===== src/rtl/imem_loader_pkg.sv =====
// Shared types and constants for the instruction memory program loader.
package imem_loader_pkg;

  localparam int unsigned BYTES_PER_WORD = 4;
  localparam int unsigned DEPTH_DEF      = 32;
  localparam int unsigned ADDR_W_DEF     = 5;

  typedef enum logic [2:0] {
    ST_IDLE,
    ST_LOAD,
    ST_WRITE,
    ST_FILL,
    ST_DONE
  } state_t;

endpackage


===== src/rtl/byte_packer.sv =====
// Packs a little-endian byte stream into 32-bit words; o_word_valid_c pulses with the 4th byte.
module byte_packer
  import imem_loader_pkg::*;
(
  input  logic        clk,
  input  logic        rst_n,
  input  logic        i_clr,
  input  logic        i_byte_en,
  input  logic [7:0]  i_byte,
  output logic        o_word_valid_c,
  output logic [31:0] o_word_c
);

  localparam int unsigned CNT_W = $clog2(BYTES_PER_WORD);

  logic [CNT_W-1:0] r_cnt;
  logic [23:0]      r_asm;

  // The top byte is never stored: it bypasses straight into the completed word.
  always_ff @(posedge clk) begin
    if (!rst_n || i_clr) begin
      r_cnt <= '0;
      r_asm <= '0;
    end else if (i_byte_en) begin
      r_cnt <= r_cnt + CNT_W'(1);
      case (r_cnt)
        CNT_W'(0): r_asm[7:0]   <= i_byte;
        CNT_W'(1): r_asm[15:8]  <= i_byte;
        CNT_W'(2): r_asm[23:16] <= i_byte;
        default:   r_asm        <= r_asm;
      endcase
    end
  end

  assign o_word_valid_c = i_byte_en && (r_cnt == CNT_W'(BYTES_PER_WORD - 1));
  assign o_word_c       = {i_byte, r_asm};

endmodule


===== src/rtl/imem_loader.sv =====
// Byte-stream program loader for the instruction memory write port; holds the core in reset while loading.
// Define IMEM_LOADER_ZERO_FILL_EN to zero-fill the addresses beyond the loaded image.
module imem_loader
  import imem_loader_pkg::*;
#(
  parameter int unsigned DEPTH  = DEPTH_DEF,
  parameter int unsigned ADDR_W = ADDR_W_DEF
) (
  input  logic              clk,
  input  logic              rst_n,
  input  logic              start,
  input  logic [ADDR_W:0]   len,
  input  logic              byte_valid,
  input  logic [7:0]        byte_data,
  output logic              byte_ready,
  output logic              wr_en,
  output logic [ADDR_W-1:0] wr_addr,
  output logic [31:0]       wr_data,
  output logic [ADDR_W:0]   word_count,
  output logic              busy,
  output logic              done,
  output logic              cpu_rst_n
);

  localparam int unsigned     CNT_W     = ADDR_W + 1;
  localparam logic [CNT_W-1:0]  DEPTH_CNT = CNT_W'(DEPTH);
  localparam logic [ADDR_W-1:0] LAST_ADDR = ADDR_W'(DEPTH - 1);
`ifdef IMEM_LOADER_ZERO_FILL_EN
  localparam bit FILL_EN = 1'b1;
`else
  localparam bit FILL_EN = 1'b0;
`endif

  state_t              r_state;
  logic [CNT_W-1:0]    r_len_q;
  logic                r_byte_ready;
  logic                r_wr_en;
  logic [ADDR_W-1:0]   r_wr_addr;
  logic [31:0]         r_wr_data;
  logic [CNT_W-1:0]    r_word_count;
  logic                r_busy;
  logic                r_done;
  logic                r_cpu_rst_n;

  logic                w_start;
  logic                w_byte_en;
  logic                w_word_valid;
  logic [31:0]         w_word;
  logic [CNT_W-1:0]    w_wc_inc;

  assign w_start   = start && (r_state == ST_IDLE);
  assign w_byte_en = byte_valid && r_byte_ready;
  assign w_wc_inc  = r_word_count + CNT_W'(1);

  byte_packer u_packer (
    .clk            (clk),
    .rst_n          (rst_n),
    .i_clr          (w_start),
    .i_byte_en      (w_byte_en),
    .i_byte         (byte_data),
    .o_word_valid_c (w_word_valid),
    .o_word_c       (w_word)
  );

  // Session FSM; wr_addr saturates at the last word so it never wraps back to 0.
  always_ff @(posedge clk) begin
    if (!rst_n) begin
      r_state      <= ST_IDLE;
      r_len_q      <= '0;
      r_byte_ready <= 1'b0;
      r_wr_en      <= 1'b0;
      r_wr_addr    <= '0;
      r_wr_data    <= '0;
      r_word_count <= '0;
      r_busy       <= 1'b0;
      r_done       <= 1'b0;
      r_cpu_rst_n  <= 1'b0;
    end else begin
      r_wr_en <= 1'b0;
      case (r_state)
        ST_IDLE: begin
          if (start) begin
            r_len_q      <= (len > DEPTH_CNT) ? DEPTH_CNT : len;
            r_wr_addr    <= '0;
            r_word_count <= '0;
            r_done       <= 1'b0;
            r_cpu_rst_n  <= 1'b0;
            r_busy       <= 1'b1;
            if (len == '0) begin
              if (FILL_EN) begin
                r_state   <= ST_FILL;
                r_wr_en   <= 1'b1;
                r_wr_data <= '0;
              end else begin
                r_state <= ST_DONE;
              end
            end else begin
              r_state      <= ST_LOAD;
              r_byte_ready <= 1'b1;
            end
          end
        end
        ST_LOAD: begin
          if (w_word_valid) begin
            r_state      <= ST_WRITE;
            r_byte_ready <= 1'b0;
            r_wr_en      <= 1'b1;
            r_wr_data    <= w_word;
          end
        end
        ST_WRITE: begin
          r_word_count <= w_wc_inc;
          if (r_wr_addr != LAST_ADDR) r_wr_addr <= r_wr_addr + ADDR_W'(1);
          if (w_wc_inc == r_len_q) begin
            if (FILL_EN && (r_len_q != DEPTH_CNT)) begin
              r_state   <= ST_FILL;
              r_wr_en   <= 1'b1;
              r_wr_data <= '0;
            end else begin
              r_state <= ST_DONE;
            end
          end else begin
            r_state      <= ST_LOAD;
            r_byte_ready <= 1'b1;
          end
        end
        ST_FILL: begin
          r_word_count <= w_wc_inc;
          if (r_wr_addr == LAST_ADDR) begin
            r_state <= ST_DONE;
          end else begin
            r_wr_addr <= r_wr_addr + ADDR_W'(1);
            r_wr_en   <= 1'b1;
          end
        end
        ST_DONE: begin
          r_busy      <= 1'b0;
          r_done      <= 1'b1;
          r_cpu_rst_n <= 1'b1;
          r_state     <= ST_IDLE;
        end
        default: r_state <= ST_IDLE;
      endcase
    end
  end

  assign byte_ready = r_byte_ready;
  assign wr_en      = r_wr_en;
  assign wr_addr    = r_wr_addr;
  assign wr_data    = r_wr_data;
  assign word_count = r_word_count;
  assign busy       = r_busy;
  assign done       = r_done;
  assign cpu_rst_n  = r_cpu_rst_n;

endmodule


===== config.mk =====
export PLATFORM = ihp-sg13g2
export DESIGN_NAME = imem_loader
export DESIGN_NICKNAME = d
export VERILOG_FILES = /design/src/rtl/imem_loader_pkg.sv /design/src/rtl/byte_packer.sv /design/src/rtl/imem_loader.sv
export SDC_FILE = /design/constraint.sdc
export NUM_CORES = 1
export LEC_CHECK = 0
export ABC_AREA = 1
export ABC_CLOCK_PERIOD_IN_PS = 1300
export BUFFER_PORTS_ARGS = -buffer_cell sg13g2_buf_2
export CORE_ASPECT_RATIO = 1.2
export CORE_UTILIZATION = 40
export CTS_CLUSTER_DIAMETER = 100
export CTS_CLUSTER_SIZE = 7
export DETAILED_ROUTE_END_ITERATION = 6
export GPL_TIMING_DRIVEN = 0
export SLEW_MARGIN = 40
export SYNTH_ARGS = -nofsm -noshare
export SYNTH_HDL_FRONTEND = slang
export SYNTH_SLANG_ARGS = --single-unit

===== constraint.sdc =====
create_clock -name clk -period 1.3 [get_ports clk]
set_input_delay 0.13 -clock clk [delete_from_list [all_inputs] [get_ports clk]]
set_output_delay 0.13 -clock clk [all_outputs]
set_load 0.01 [all_outputs]

===== ihp-sg13g2_excerpts/config.mk =====
# Excerpt of ihp-sg13g2/config.mk
# The design's config.mk overrides what is set with ?=.
export DONT_USE_CELLS += \
sg13g2_lgcp_1 \
sg13g2_sighold \
sg13g2_slgcp_1 \
sg13g2_dfrbp_2
export CORE_MARGIN ?= 17.5
export PLACE_DENSITY ?= 0.65
export MIN_ROUTING_LAYER    ?= Metal2
export MAX_ROUTING_LAYER    ?= Metal5

===== ihp-sg13g2_excerpts/tech.lef =====
# Excerpt of ihp-sg13g2/lef/sg13g2_tech.lef
LAYER Metal2
  TYPE ROUTING ;
  DIRECTION VERTICAL ;
  PITCH 0.48 ;
  WIDTH 0.20 ;
END Metal2
LAYER Metal3
  TYPE ROUTING ;
  DIRECTION HORIZONTAL ;
  PITCH 0.42 ;
  WIDTH 0.20 ;
END Metal3
LAYER Metal4
  TYPE ROUTING ;
  DIRECTION VERTICAL ;
  PITCH 0.48 ;
  WIDTH 0.20 ;
END Metal4
LAYER Metal5
  TYPE ROUTING ;
  DIRECTION HORIZONTAL ;
  PITCH 0.42 ;
  WIDTH 0.20 ;
END Metal5
# Excerpt of ihp-sg13g2/lef/sg13g2_stdcell.lef
SITE CoreSite
  CLASS CORE ;
  SIZE 0.48 BY 3.78 ;
END CoreSite

===== ihp-sg13g2_excerpts/setRC.tcl =====
# Excerpt of ihp-sg13g2/setRC.tcl
# Resistance in kohm and capacitance in pF, per um of wire. Final timing uses extracted values instead.
set_layer_rc -layer Metal2 -resistance 2.53519E-03 -capacitance 1.69121E-04
set_layer_rc -layer Metal3 -resistance 1.54329E-03 -capacitance 1.82832E-04
set_layer_rc -layer Metal4 -resistance 6.31424E-04 -capacitance 1.66454E-04
set_layer_rc -layer Metal5 -resistance 6.84051E-04 -capacitance 8.57431E-05
set_wire_rc -signal -resistance 2.07259E-03 -capacitance 1.73072E-04
set_wire_rc -clock -resistance 2.48603E-03 -capacitance 1.44812E-04

===== ihp-sg13g2_excerpts/cells.lib =====
/* Parts of the Liberty data used for synthesis and timing (excerpt, values as in the source).
   Cells: for some kinds of gate, the type with the most instances after synthesis. It also covers
   part of the worst setup path after layout. Some of that path's arcs have their delay table, with
   only the index points near the path's slews and loads. The other tables are samples, cut to their
   first index points. Other cells, attributes and tables are omitted. */
/* ihp-sg13g2/lib/sg13g2_stdcell_typ_1p20V_25C.lib */
library (sg13g2_stdcell_typ_1p20V_25C) {
  delay_model : table_lookup;
  capacitive_load_unit (1,pf);
  leakage_power_unit : "1pW";
  time_unit : "1ns";
  voltage_unit : "1V";
  nom_temperature : 25;
  nom_voltage : 1.2;
  operating_conditions (sg13g2_stdcell_typ_1p20V_25C) {
    process : 1;
    temperature : 25;
    voltage : 1.2;
  }
  lu_table_template (TIMING_DELAY_7x7ds1) {
    variable_1 : input_net_transition;
    variable_2 : total_output_net_capacitance;
  }
  power_lut_template (passive_POWER_7x1ds1) {
    variable_1 : input_transition_time;
  }
  cell (sg13g2_a21oi_1) {
    area : 9.072;
    cell_leakage_power : 114.477;
    pin (Y) {
      direction : "output";
      function : "!((A1*A2)+B1)";
      max_capacitance : 0.3;
    }
    pin (A1) {
      direction : "input";
      capacitance : 0.00301392;
    }
    pin (A2) {
      direction : "input";
      capacitance : 0.00304949;
    }
    pin (B1) {
      direction : "input";
      capacitance : 0.00287829;
    }
  }
  cell (sg13g2_and2_1) {
    area : 9.072;
    pin (X) {
      direction : "output";
      function : "(A*B)";
      max_capacitance : 0.3;
      timing () {
        related_pin : "A";
        timing_sense : positive_unate;
        timing_type : combinational;
        cell_rise (TIMING_DELAY_7x7ds1) {
          index_1 ("0.0186, 0.0966, 0.174");
          index_2 ("0.001, 0.0234, 0.039");
          values ( \
            "0.0662975, 0.135082, 0.178785", \
            "0.0984872, 0.168245, 0.211872", \
            "0.119611, 0.190195, 0.234048" \
          );
        }
      }
    }
    pin (A) {
      direction : "input";
      capacitance : 0.00254256;
    }
    pin (B) {
      direction : "input";
      capacitance : 0.00253612;
    }
  }
  cell (sg13g2_dfrbpq_1) {
    area : 48.9888;
    cell_leakage_power : 510.516;
    pin (Q) {
      direction : "output";
      function : "IQ";
      max_capacitance : 0.3;
    }
    pin (CLK) {
      direction : "input";
      capacitance : 0.00276968;
      internal_power () {
        rise_power (passive_POWER_7x1ds1) {
          index_1 ("0.0186, 0.0966, 0.174");
          values ( \
            "0.0110468, 0.0106605, 0.0106869" \
          );
        }
      }
    }
    pin (D) {
      direction : "input";
      capacitance : 0.00141962;
    }
    pin (RESET_B) {
      direction : "input";
      capacitance : 0.00508666;
    }
    ff (IQ,IQN) {
      clear : "RESET_B'";
      clocked_on : "CLK";
      next_state : "D";
    }
  }
  cell (sg13g2_dfrbpq_2) {
    area : 50.8032;
    pin (Q) {
      direction : "output";
      function : "IQ";
      max_capacitance : 0.6;
      timing () {
        related_pin : "CLK";
        timing_sense : non_unate;
        timing_type : rising_edge;
        cell_rise (TIMING_DELAY_7x7ds1) {
          index_1 ("0.0186, 0.0966, 0.174");
          index_2 ("0.001, 0.0468, 0.078");
          values ( \
            "0.167479, 0.239245, 0.282804", \
            "0.205028, 0.276785, 0.320311", \
            "0.230715, 0.302456, 0.345941" \
          );
        }
      }
    }
    pin (CLK) {
      direction : "input";
      capacitance : 0.00277906;
    }
    pin (D) {
      direction : "input";
      capacitance : 0.00142328;
    }
    pin (RESET_B) {
      direction : "input";
      capacitance : 0.00513072;
    }
    ff (IQ,IQN) {
      clear : "RESET_B'";
      clocked_on : "CLK";
      next_state : "D";
    }
  }
  cell (sg13g2_inv_1) {
    area : 5.4432;
    cell_leakage_power : 63.0032;
    pin (Y) {
      direction : "output";
      function : "!(A)";
      max_capacitance : 0.3;
    }
    pin (A) {
      direction : "input";
      capacitance : 0.00286745;
    }
  }
  cell (sg13g2_nand2_1) {
    area : 7.2576;
    pin (Y) {
      direction : "output";
      function : "!(A*B)";
      max_capacitance : 0.3;
      timing () {
        related_pin : "B";
        timing_sense : negative_unate;
        timing_type : combinational;
        cell_rise (TIMING_DELAY_7x7ds1) {
          index_1 ("0.0966, 0.174, 0.3294");
          index_2 ("0.001, 0.0234");
          values ( \
            "0.0522366, 0.133473", \
            "0.0659379, 0.1681", \
            "0.0840519, 0.222351" \
          );
        }
      }
    }
    pin (A) {
      direction : "input";
      capacitance : 0.00288593;
    }
    pin (B) {
      direction : "input";
      capacitance : 0.00297812;
    }
  }
  cell (sg13g2_nand3_1) {
    area : 9.072;
    pin (Y) {
      direction : "output";
      function : "!(A*B*C)";
      max_capacitance : 0.3;
      timing () {
        related_pin : "A";
        timing_sense : negative_unate;
        timing_type : combinational;
        cell_fall (TIMING_DELAY_7x7ds1) {
          index_1 ("0.0186, 0.0966, 0.174");
          index_2 ("0.001, 0.0234");
          values ( \
            "0.0439296, 0.180243", \
            "0.0694206, 0.217081", \
            "0.0856332, 0.252329" \
          );
        }
      }
    }
    pin (A) {
      direction : "input";
      capacitance : 0.00287977;
    }
    pin (B) {
      direction : "input";
      capacitance : 0.00300949;
    }
    pin (C) {
      direction : "input";
      capacitance : 0.00297917;
    }
  }
  cell (sg13g2_nor2_2) {
    area : 10.8864;
    pin (Y) {
      direction : "output";
      function : "!(A+B)";
      max_capacitance : 0.3;
      timing () {
        related_pin : "A";
        timing_sense : negative_unate;
        timing_type : combinational;
        cell_rise (TIMING_DELAY_7x7ds1) {
          index_1 ("0.0966, 0.174, 0.3294");
          index_2 ("0.001, 0.0234, 0.039");
          values ( \
            "0.0627281, 0.136898, 0.183051", \
            "0.0745904, 0.16073, 0.209575", \
            "0.0886413, 0.198483, 0.254663" \
          );
        }
      }
    }
    pin (A) {
      direction : "input";
      capacitance : 0.00580332;
    }
    pin (B) {
      direction : "input";
      capacitance : 0.00560432;
    }
  }
}

# ---- After elaboration in Yosys (flattened, before gate mapping)
# Index checks and enable logic that the tools add are counted.
dict set report op_classes {
  add_sub_neg 3
  magnitude_cmp 1
  eq_ne 17
  mux 25
  reduce_logical 23
}
# cell count
set op_table {}
lappend op_table {{3-bit 2-to-1 mux} 5}
lappend op_table {{5-bit 2-to-1 mux} 3}
lappend op_table {{5-bit one-hot mux with 3 select lines} 1}
lappend op_table {{2-bit AND reduction} 7}
lappend op_table {{6-bit 2-to-1 mux} 2}
lappend op_table {{2-bit inequality test, second input constant} 6}
lappend op_table {{3-bit one-hot mux with 4 select lines} 1}
lappend op_table {{6-bit one-hot mux with 2 select lines} 1}
lappend op_table {{1-bit 2-to-1 mux} 8}
lappend op_table {{6-bit by 1-bit adder with 6-bit output, second input constant} 1}
lappend op_table {{3-bit by 2-bit == test with 1-bit output, second input constant} 2}
lappend op_table {{6-bit == test} 1}
lappend op_table {{6-bit > comparator, second input constant} 1}
lappend op_table {{6-bit logical NOT} 1}
lappend op_table {{1-bit one-hot mux with 2 select lines} 3}
lappend op_table {{3-bit nonzero test} 2}
lappend op_table {{5-bit by 1-bit adder with 5-bit output, second input constant} 1}
lappend op_table {{5-bit == test, second input constant} 1}
lappend op_table {{5-bit inequality test, second input constant} 1}
lappend op_table {{5-bit AND reduction} 1}
lappend op_table {{2-bit == test, second input constant} 2}
lappend op_table {{4-bit AND reduction} 1}
lappend op_table {{2-bit nonzero test} 2}
lappend op_table {{3-bit by 1-bit == test with 1-bit output, second input constant} 1}
lappend op_table {{12 further kinds} 14}
dict set report totals {
  reg_bits 82
  out_inout_bits 48
  elab_cells 82
}

# ---- Depth between registers and ports, before layout
dict set report depth {
  word_depth 4
  mapped_depth 11
  ltp_nobuf 11
}

# ---- Hierarchy
# Synthesis repeated with hierarchy kept, for this count alone.
dict set report unflattened {
  cells_unflattened 489
  area_unflattened_um2 7351.6
}
# module instances cells_each area_per_inst_um2 seq_area_each_um2
set modules_own_cells {}
lappend modules_own_cells {imem_loader 1 316 4827.8 2743.4}
lappend modules_own_cells {byte_packer 1 173 2523.8 1273.7}

# ---- Worst setup path after synthesis
# No wires, ideal clock.
dict set report synth_timing {
  path_kind {flip-flop to flip-flop}
  start {register r_word_count[0], in the netlist word_count[0]}
  end {register r_state[2]}
  setup_ns 0.116
  arrival_ns 0.993
  required_time_ns 1.184
  setup_slack_ns 0.191
  stages_incl_launch_ff 10
  synth_period_minus_slack_ns 1.109
  path_cell_list {dfrbpq_1 nand3_1 nor2_2 nand3_1 nand2_1 nand2_2 nand2_2 nand3_1 nand3_1 and2_1}
}
dict set report synth_between {
  elab_chain_len 4
}
# item line_no
set synth_lines {}
lappend synth_lines {{from (decl)} imem_loader.sv:40} ;# logic [CNT_W-1:0] r_word_count;
lappend synth_lines {{from (signal assigned)} imem_loader.sv:112} ;# r_word_count <= w_wc_inc;
lappend synth_lines {{from (signal assigned)} imem_loader.sv:128} ;# r_word_count <= w_wc_inc;
lappend synth_lines {{6-bit by 1-bit adder with 6-bit output} imem_loader.sv:53} ;# assign w_wc_inc = r_word_count + CNT_W'(1);
lappend synth_lines {{6-bit == test} imem_loader.sv:114} ;# if (w_wc_inc == r_len_q) begin
lappend synth_lines {{3-bit 2-to-1 mux} imem_loader.sv:114}
lappend synth_lines {{3-bit one-hot mux with 4 select lines} imem_loader.sv:80} ;# case (r_state)
lappend synth_lines {{to (signal assigned)} imem_loader.sv:116} ;# r_state <= ST_FILL;
lappend synth_lines {{to (signal assigned)} imem_loader.sv:120} ;# r_state <= ST_DONE;
lappend synth_lines {{to (signal assigned)} imem_loader.sv:123} ;# r_state <= ST_LOAD;
lappend synth_lines {{to (decl)} imem_loader.sv:34} ;# state_t r_state;
# Every way passes these cells.
# A chain may end at the register's enable or synchronous reset.

# ---- Worst setup path after layout
dict set report layout_timing {
  start {register r_word_count[1], in the netlist word_count[1]}
  end {register r_state[2]}
}
# The elaborated chain is that of the path after synthesis.

# ---- Use of the excerpt's cells after synthesis
# cell_type count total_area_um2
set synth_cell_usage {}
lappend synth_cell_usage {dfrbpq_1 82 4017.1}
lappend synth_cell_usage {a21oi_1 67 607.8}
lappend synth_cell_usage {inv_1 66 359.3}
lappend synth_cell_usage {nand2_1 33 239.5}
lappend synth_cell_usage {nand3_1 15 136.1}
lappend synth_cell_usage {nor2_2 11 119.8}
lappend synth_cell_usage {and2_1 2 18.1}
lappend synth_cell_usage {{other types (18)} 141 1251.6}
lappend synth_cell_usage {{all cells} 417 6749.3}

# ---- Slew, load and delay along the final worst setup path
# Loads are pin plus wire capacitance. Wire resistance can move a delay away from a plain table lookup.
dict set report layout_path_start {
  path_kind {flip-flop to flip-flop}
  launch_clock_arrival_ns 0.2909
}
# cell_type arc edge_in_out wire_delay_in_ns input_transition_ns load_cap_pF cell_delay_ns out_arrival_ns
set layout_path_arcs {}
lappend layout_path_arcs {dfrbpq_2 {CLK to Q} {rise to rise} 0.0000 0.0282 0.0346 0.2243 0.5152}
lappend layout_path_arcs {nand3_1 {A to Y} {rise to fall} 0.0008 0.0808 0.0190 0.1810 0.6970}
lappend layout_path_arcs {nor2_2 {A to Y} {fall to rise} 0.0002 0.1789 0.0137 0.1243 0.8216}
lappend layout_path_arcs {nand3_1 {A to Y} {rise to fall} 0.0002 0.0876 0.0119 0.1375 0.9592}
lappend layout_path_arcs {nand2_1 {B to Y} {fall to rise} 0.0001 0.1243 0.0063 0.0780 1.0373}
lappend layout_path_arcs {nand2_2 {A to Y} {rise to fall} 0.0000 0.0566 0.0074 0.0534 1.0907}
lappend layout_path_arcs {nand2_2 {B to Y} {fall to rise} 0.0001 0.0399 0.0073 0.0410 1.1318}
lappend layout_path_arcs {nand3_1 {A to Y} {rise to fall} 0.0000 0.0387 0.0102 0.1073 1.2391}
lappend layout_path_arcs {nand3_1 {A to Y} {fall to rise} 0.0002 0.1083 0.0035 0.0607 1.3000}
lappend layout_path_arcs {and2_1 {A to X} {rise to rise} 0.0000 0.0479 0.0024 0.0827 1.3827}
dict set report layout_capture {
  arrival_ns 1.3827
  required_time_ns 1.4793
  setup_slack_ns 0.0966
}

==> flow_metrics.env <==
export IMPL_status="finished with violations"
export IMPL_violations="max-fanout violations"
export IMPL_final_util_pct=54.9
export IMPL_drt_iter0_markers=154
export IMPL_ys_types=25
export IMPL_route_detailed_drc=0
export IMPL_dpl_hpwl_um=10400
export IMPL_grtUsagemetal3_pct=9.78
export IMPL_cap_violations=0
export IMPL_crit_fanout=7
export IMPL_clk_path_buf_depth=2
export IMPL_synth_top_area_share_pct=59.5
export IMPL_worst_slack_ps=96.6
export IMPL_ys_top_cells_by_count="82 x dfrbpq_1, 67 x a21oi_1, 66 x inv_1"
export IMPL_synth_most_common_cell="dfrbpq_1"
export IMPL_ys_seq_area_share_pct=59.5
export IMPL_metal4_usage_pct=0.374
export IMPL_first_global_vias=3210
export IMPL_clock_sinks=82
export IMPL_n_fill_cell=948
export IMPL_busiest_layer="Metal2"
export IMPL_ctsHoldBuffers=0
export IMPL_initial_utilization_pct=40.9
export IMPL_grt_usage_pct=7.05
export IMPL_worstHoldPathType="primary input to flop"
export IMPL_final_nets=634
export IMPL_yosysWarnings=1
export IMPL_htreeDepth=4
export IMPL_wl_metal2_um=7810
export IMPL_dr_pass1_iters=4
export IMPL_wire_per_inst_um=21.4
export IMPL_p_leak_uw=0.510
export IMPL_p_per_area_mw_per_mm2=728
export IMPL_die_x_um=154
export IMPL_ant_nets=0
export IMPL_worstSkewPairLatency_ps=300
export IMPL_layout_drive_gt1_share_pct=19.3
export IMPL_crit_type="flop to flop"
export IMPL_rsz0062_at_grt="yes"
export IMPL_core_area_mm2=0.0165
export IMPL_skew_ps=5.29
export IMPL_gp_congestion=0.492
export IMPL_io_pins=66
export IMPL_cp_required_ps=1480
export IMPL_synth_top_area_cell="dfrbpq_1"
export IMPL_slew_headroom_pct=89.9
export IMPL_syn_inst=417
export IMPL_wl_um=13400
export IMPL_drv_fanout=1
export IMPL_setup_viol=0
export IMPL_grt_pass1_wl_um=21100
export IMPL_dominantRegCellSynth="dfrbpq_1"
export IMPL_vias=3185
export IMPL_dr_wl_metal3_um=5140
export IMPL_syn_area_per_cell_um2=16.2
export IMPL_cts_tree="done"
export IMPL_area_delta_synth_final_pct=34.3
export IMPL_cts_root_buffer="buf_8"
export IMPL_peakVddDrop_mv=6.30
export IMPL_cts_buffers=17
export IMPL_fmax_ghz=0.831
export IMPL_hold_slack_ps=33.3
export IMPL_antenna_found_initial=0
export IMPL_dieArea_mm2=0.0272
export IMPL_tap_cells=0
export IMPL_dr_wl_metal4_um=458
export IMPL_tightest_slew_ps=253
export IMPL_rows=37
export IMPL_syn_cell_area_mm2=0.00675
export IMPL_ys_ff_latch=82
export IMPL_clk_pin_slew_ps=30
export IMPL_die_h_um=177
export IMPL_critical_path_arrival_ps=1380
export IMPL_avgViaCountPerCell=5.07
export IMPL_place_ws_ps=-275
export IMPL_io_buffer_count=65
export IMPL_gr_total_overflow=0
export IMPL_antenna_cells=0
export IMPL_final_max_slew_violation_count=0
export IMPL_fin_crit_sh_pct=92.6
export IMPL_hold_viol_final=0
export IMPL_end_kind="flop"
export IMPL_synth_area_leaders="dfrbpq_1 60%, a21oi_1 9.0%, o21ai_1 8.2%, inv_1 5.3%, nand2_1 3.5%"
export IMPL_grt_max_degree=17
export IMPL_start_kind="flop"
export IMPL_metal2_usage_pct=19.3
export IMPL_period_needed_ps=1200
cell families (layout without fill, tap and decap cells):
family          count (synthesis)  in the layout  share of synthesized area, %
compound gates                136            136                          18.5
xor+xnor                        2              2                         0.430
buf+inv                        85            215                          7.58
flops                          82             82                          59.5
other cells                     1             82                         0.108
simple gates                  111            111                          13.9
registers in the layout (all words and copies together), names as in the netlist:
name	cells
busy	1
byte_ready	1
cpu_rst_n	1
r_len_q	6
r_state	3
u_packer.r_asm	24
u_packer.r_cnt	2
word_count	6
wr_addr	5
wr_data	32
wr_en	1
per-layer routing:
metal   vias up  share of wire (%)
Metal1     1761                  -
Metal2     1363                 58
Metal3       58                 38
Metal4        3                3.4
Metal5        -               0.17
stage by stage:
stage / cell area [um2] / cells / setup TNS (ps) / power (uW)
floorplan: 7340 / 498 / 0 / 3770
global placement: 7930 / 563 / 0 / 3870
detailed placement: 8070 / 582 / -4790 / 3890
CTS: 8920 / 613 / 0 / 6620
global route: 9060 / 628 / -104 / 6820
finish: 9060 / 628 / 0 / 6600
final timing paths:
kind,slack (ps),endpoint,depth (start not counted),from
worst max-delay path,100,r_state[2]$_SDFFE_PN0P_,9,word_count[1]$_SDFFE_PN0P_
worst min-delay path,30,r_len_q[3]$_SDFFE_PN0P_,3,len[3]
worst max register to register,100,r_state[2]$_SDFFE_PN0P_,9,word_count[1]$_SDFFE_PN0P_
worst min register to register,280,wr_data[4]$_SDFFE_PN0P_,2,wr_data[4]$_SDFFE_PN0P_
report_power, final:
part | internal, uW | switching, uW
registers | 3500 | 36.7
logic | 120 | 229
clock network | 1870 | 833
total | 5500 | 1100
worst max-delay path: stages, from the launching register on:
cell,delay (ps)
dfrbpq_2,220
nand3_1,180
nor2_2,120
nand3_1,140
nand2_1,80
nand2_2,50
nand2_2,40
nand3_1,110
nand3_1,60
and2_1,80
what timing repair did:
item / CTS / global route
gates cloned: 0 / 0
setup buffers: 0 / 16
pin swaps: 1 / 15
resized for setup: 9 / 12
hold endpoints to repair: 0 / 0
endpoints found under the setup margin: 30 / 49
placed cells by master (no fill, tap or decap), types with 4 or more instances in the layout:
cell type,netlist,routed
a21oi_1,67,67
a22oi_1,8,8
buf_1,13,42
buf_16,0,16
buf_2,4,71
buf_4,1,4
dfrbpq_1,82,78
dfrbpq_2,0,4
inv_1,66,79
nand2_1,33,29
nand2_2,4,8
nand2b_1,5,5
nand3_1,15,15
nor2_1,27,26
nor2_2,11,12
nor3_1,8,7
o21ai_1,61,61
tiehi,1,82
area by class of cell:
cell class	count	area (um2)	area share [%]
Clock buffer	17	749	8.27
Tie cell	82	595	6.57
Inverter	67	368	4.06
Timing Repair Buffer	100	871	9.61
Multi-Input combinational cell	249	2240	24.7
Buffer	17	136	1.50
Clock inverter	14	76.2	0.841
Sequential cell	82	4020	44.4
Note: power is estimated with default switching activity, not from simulation.
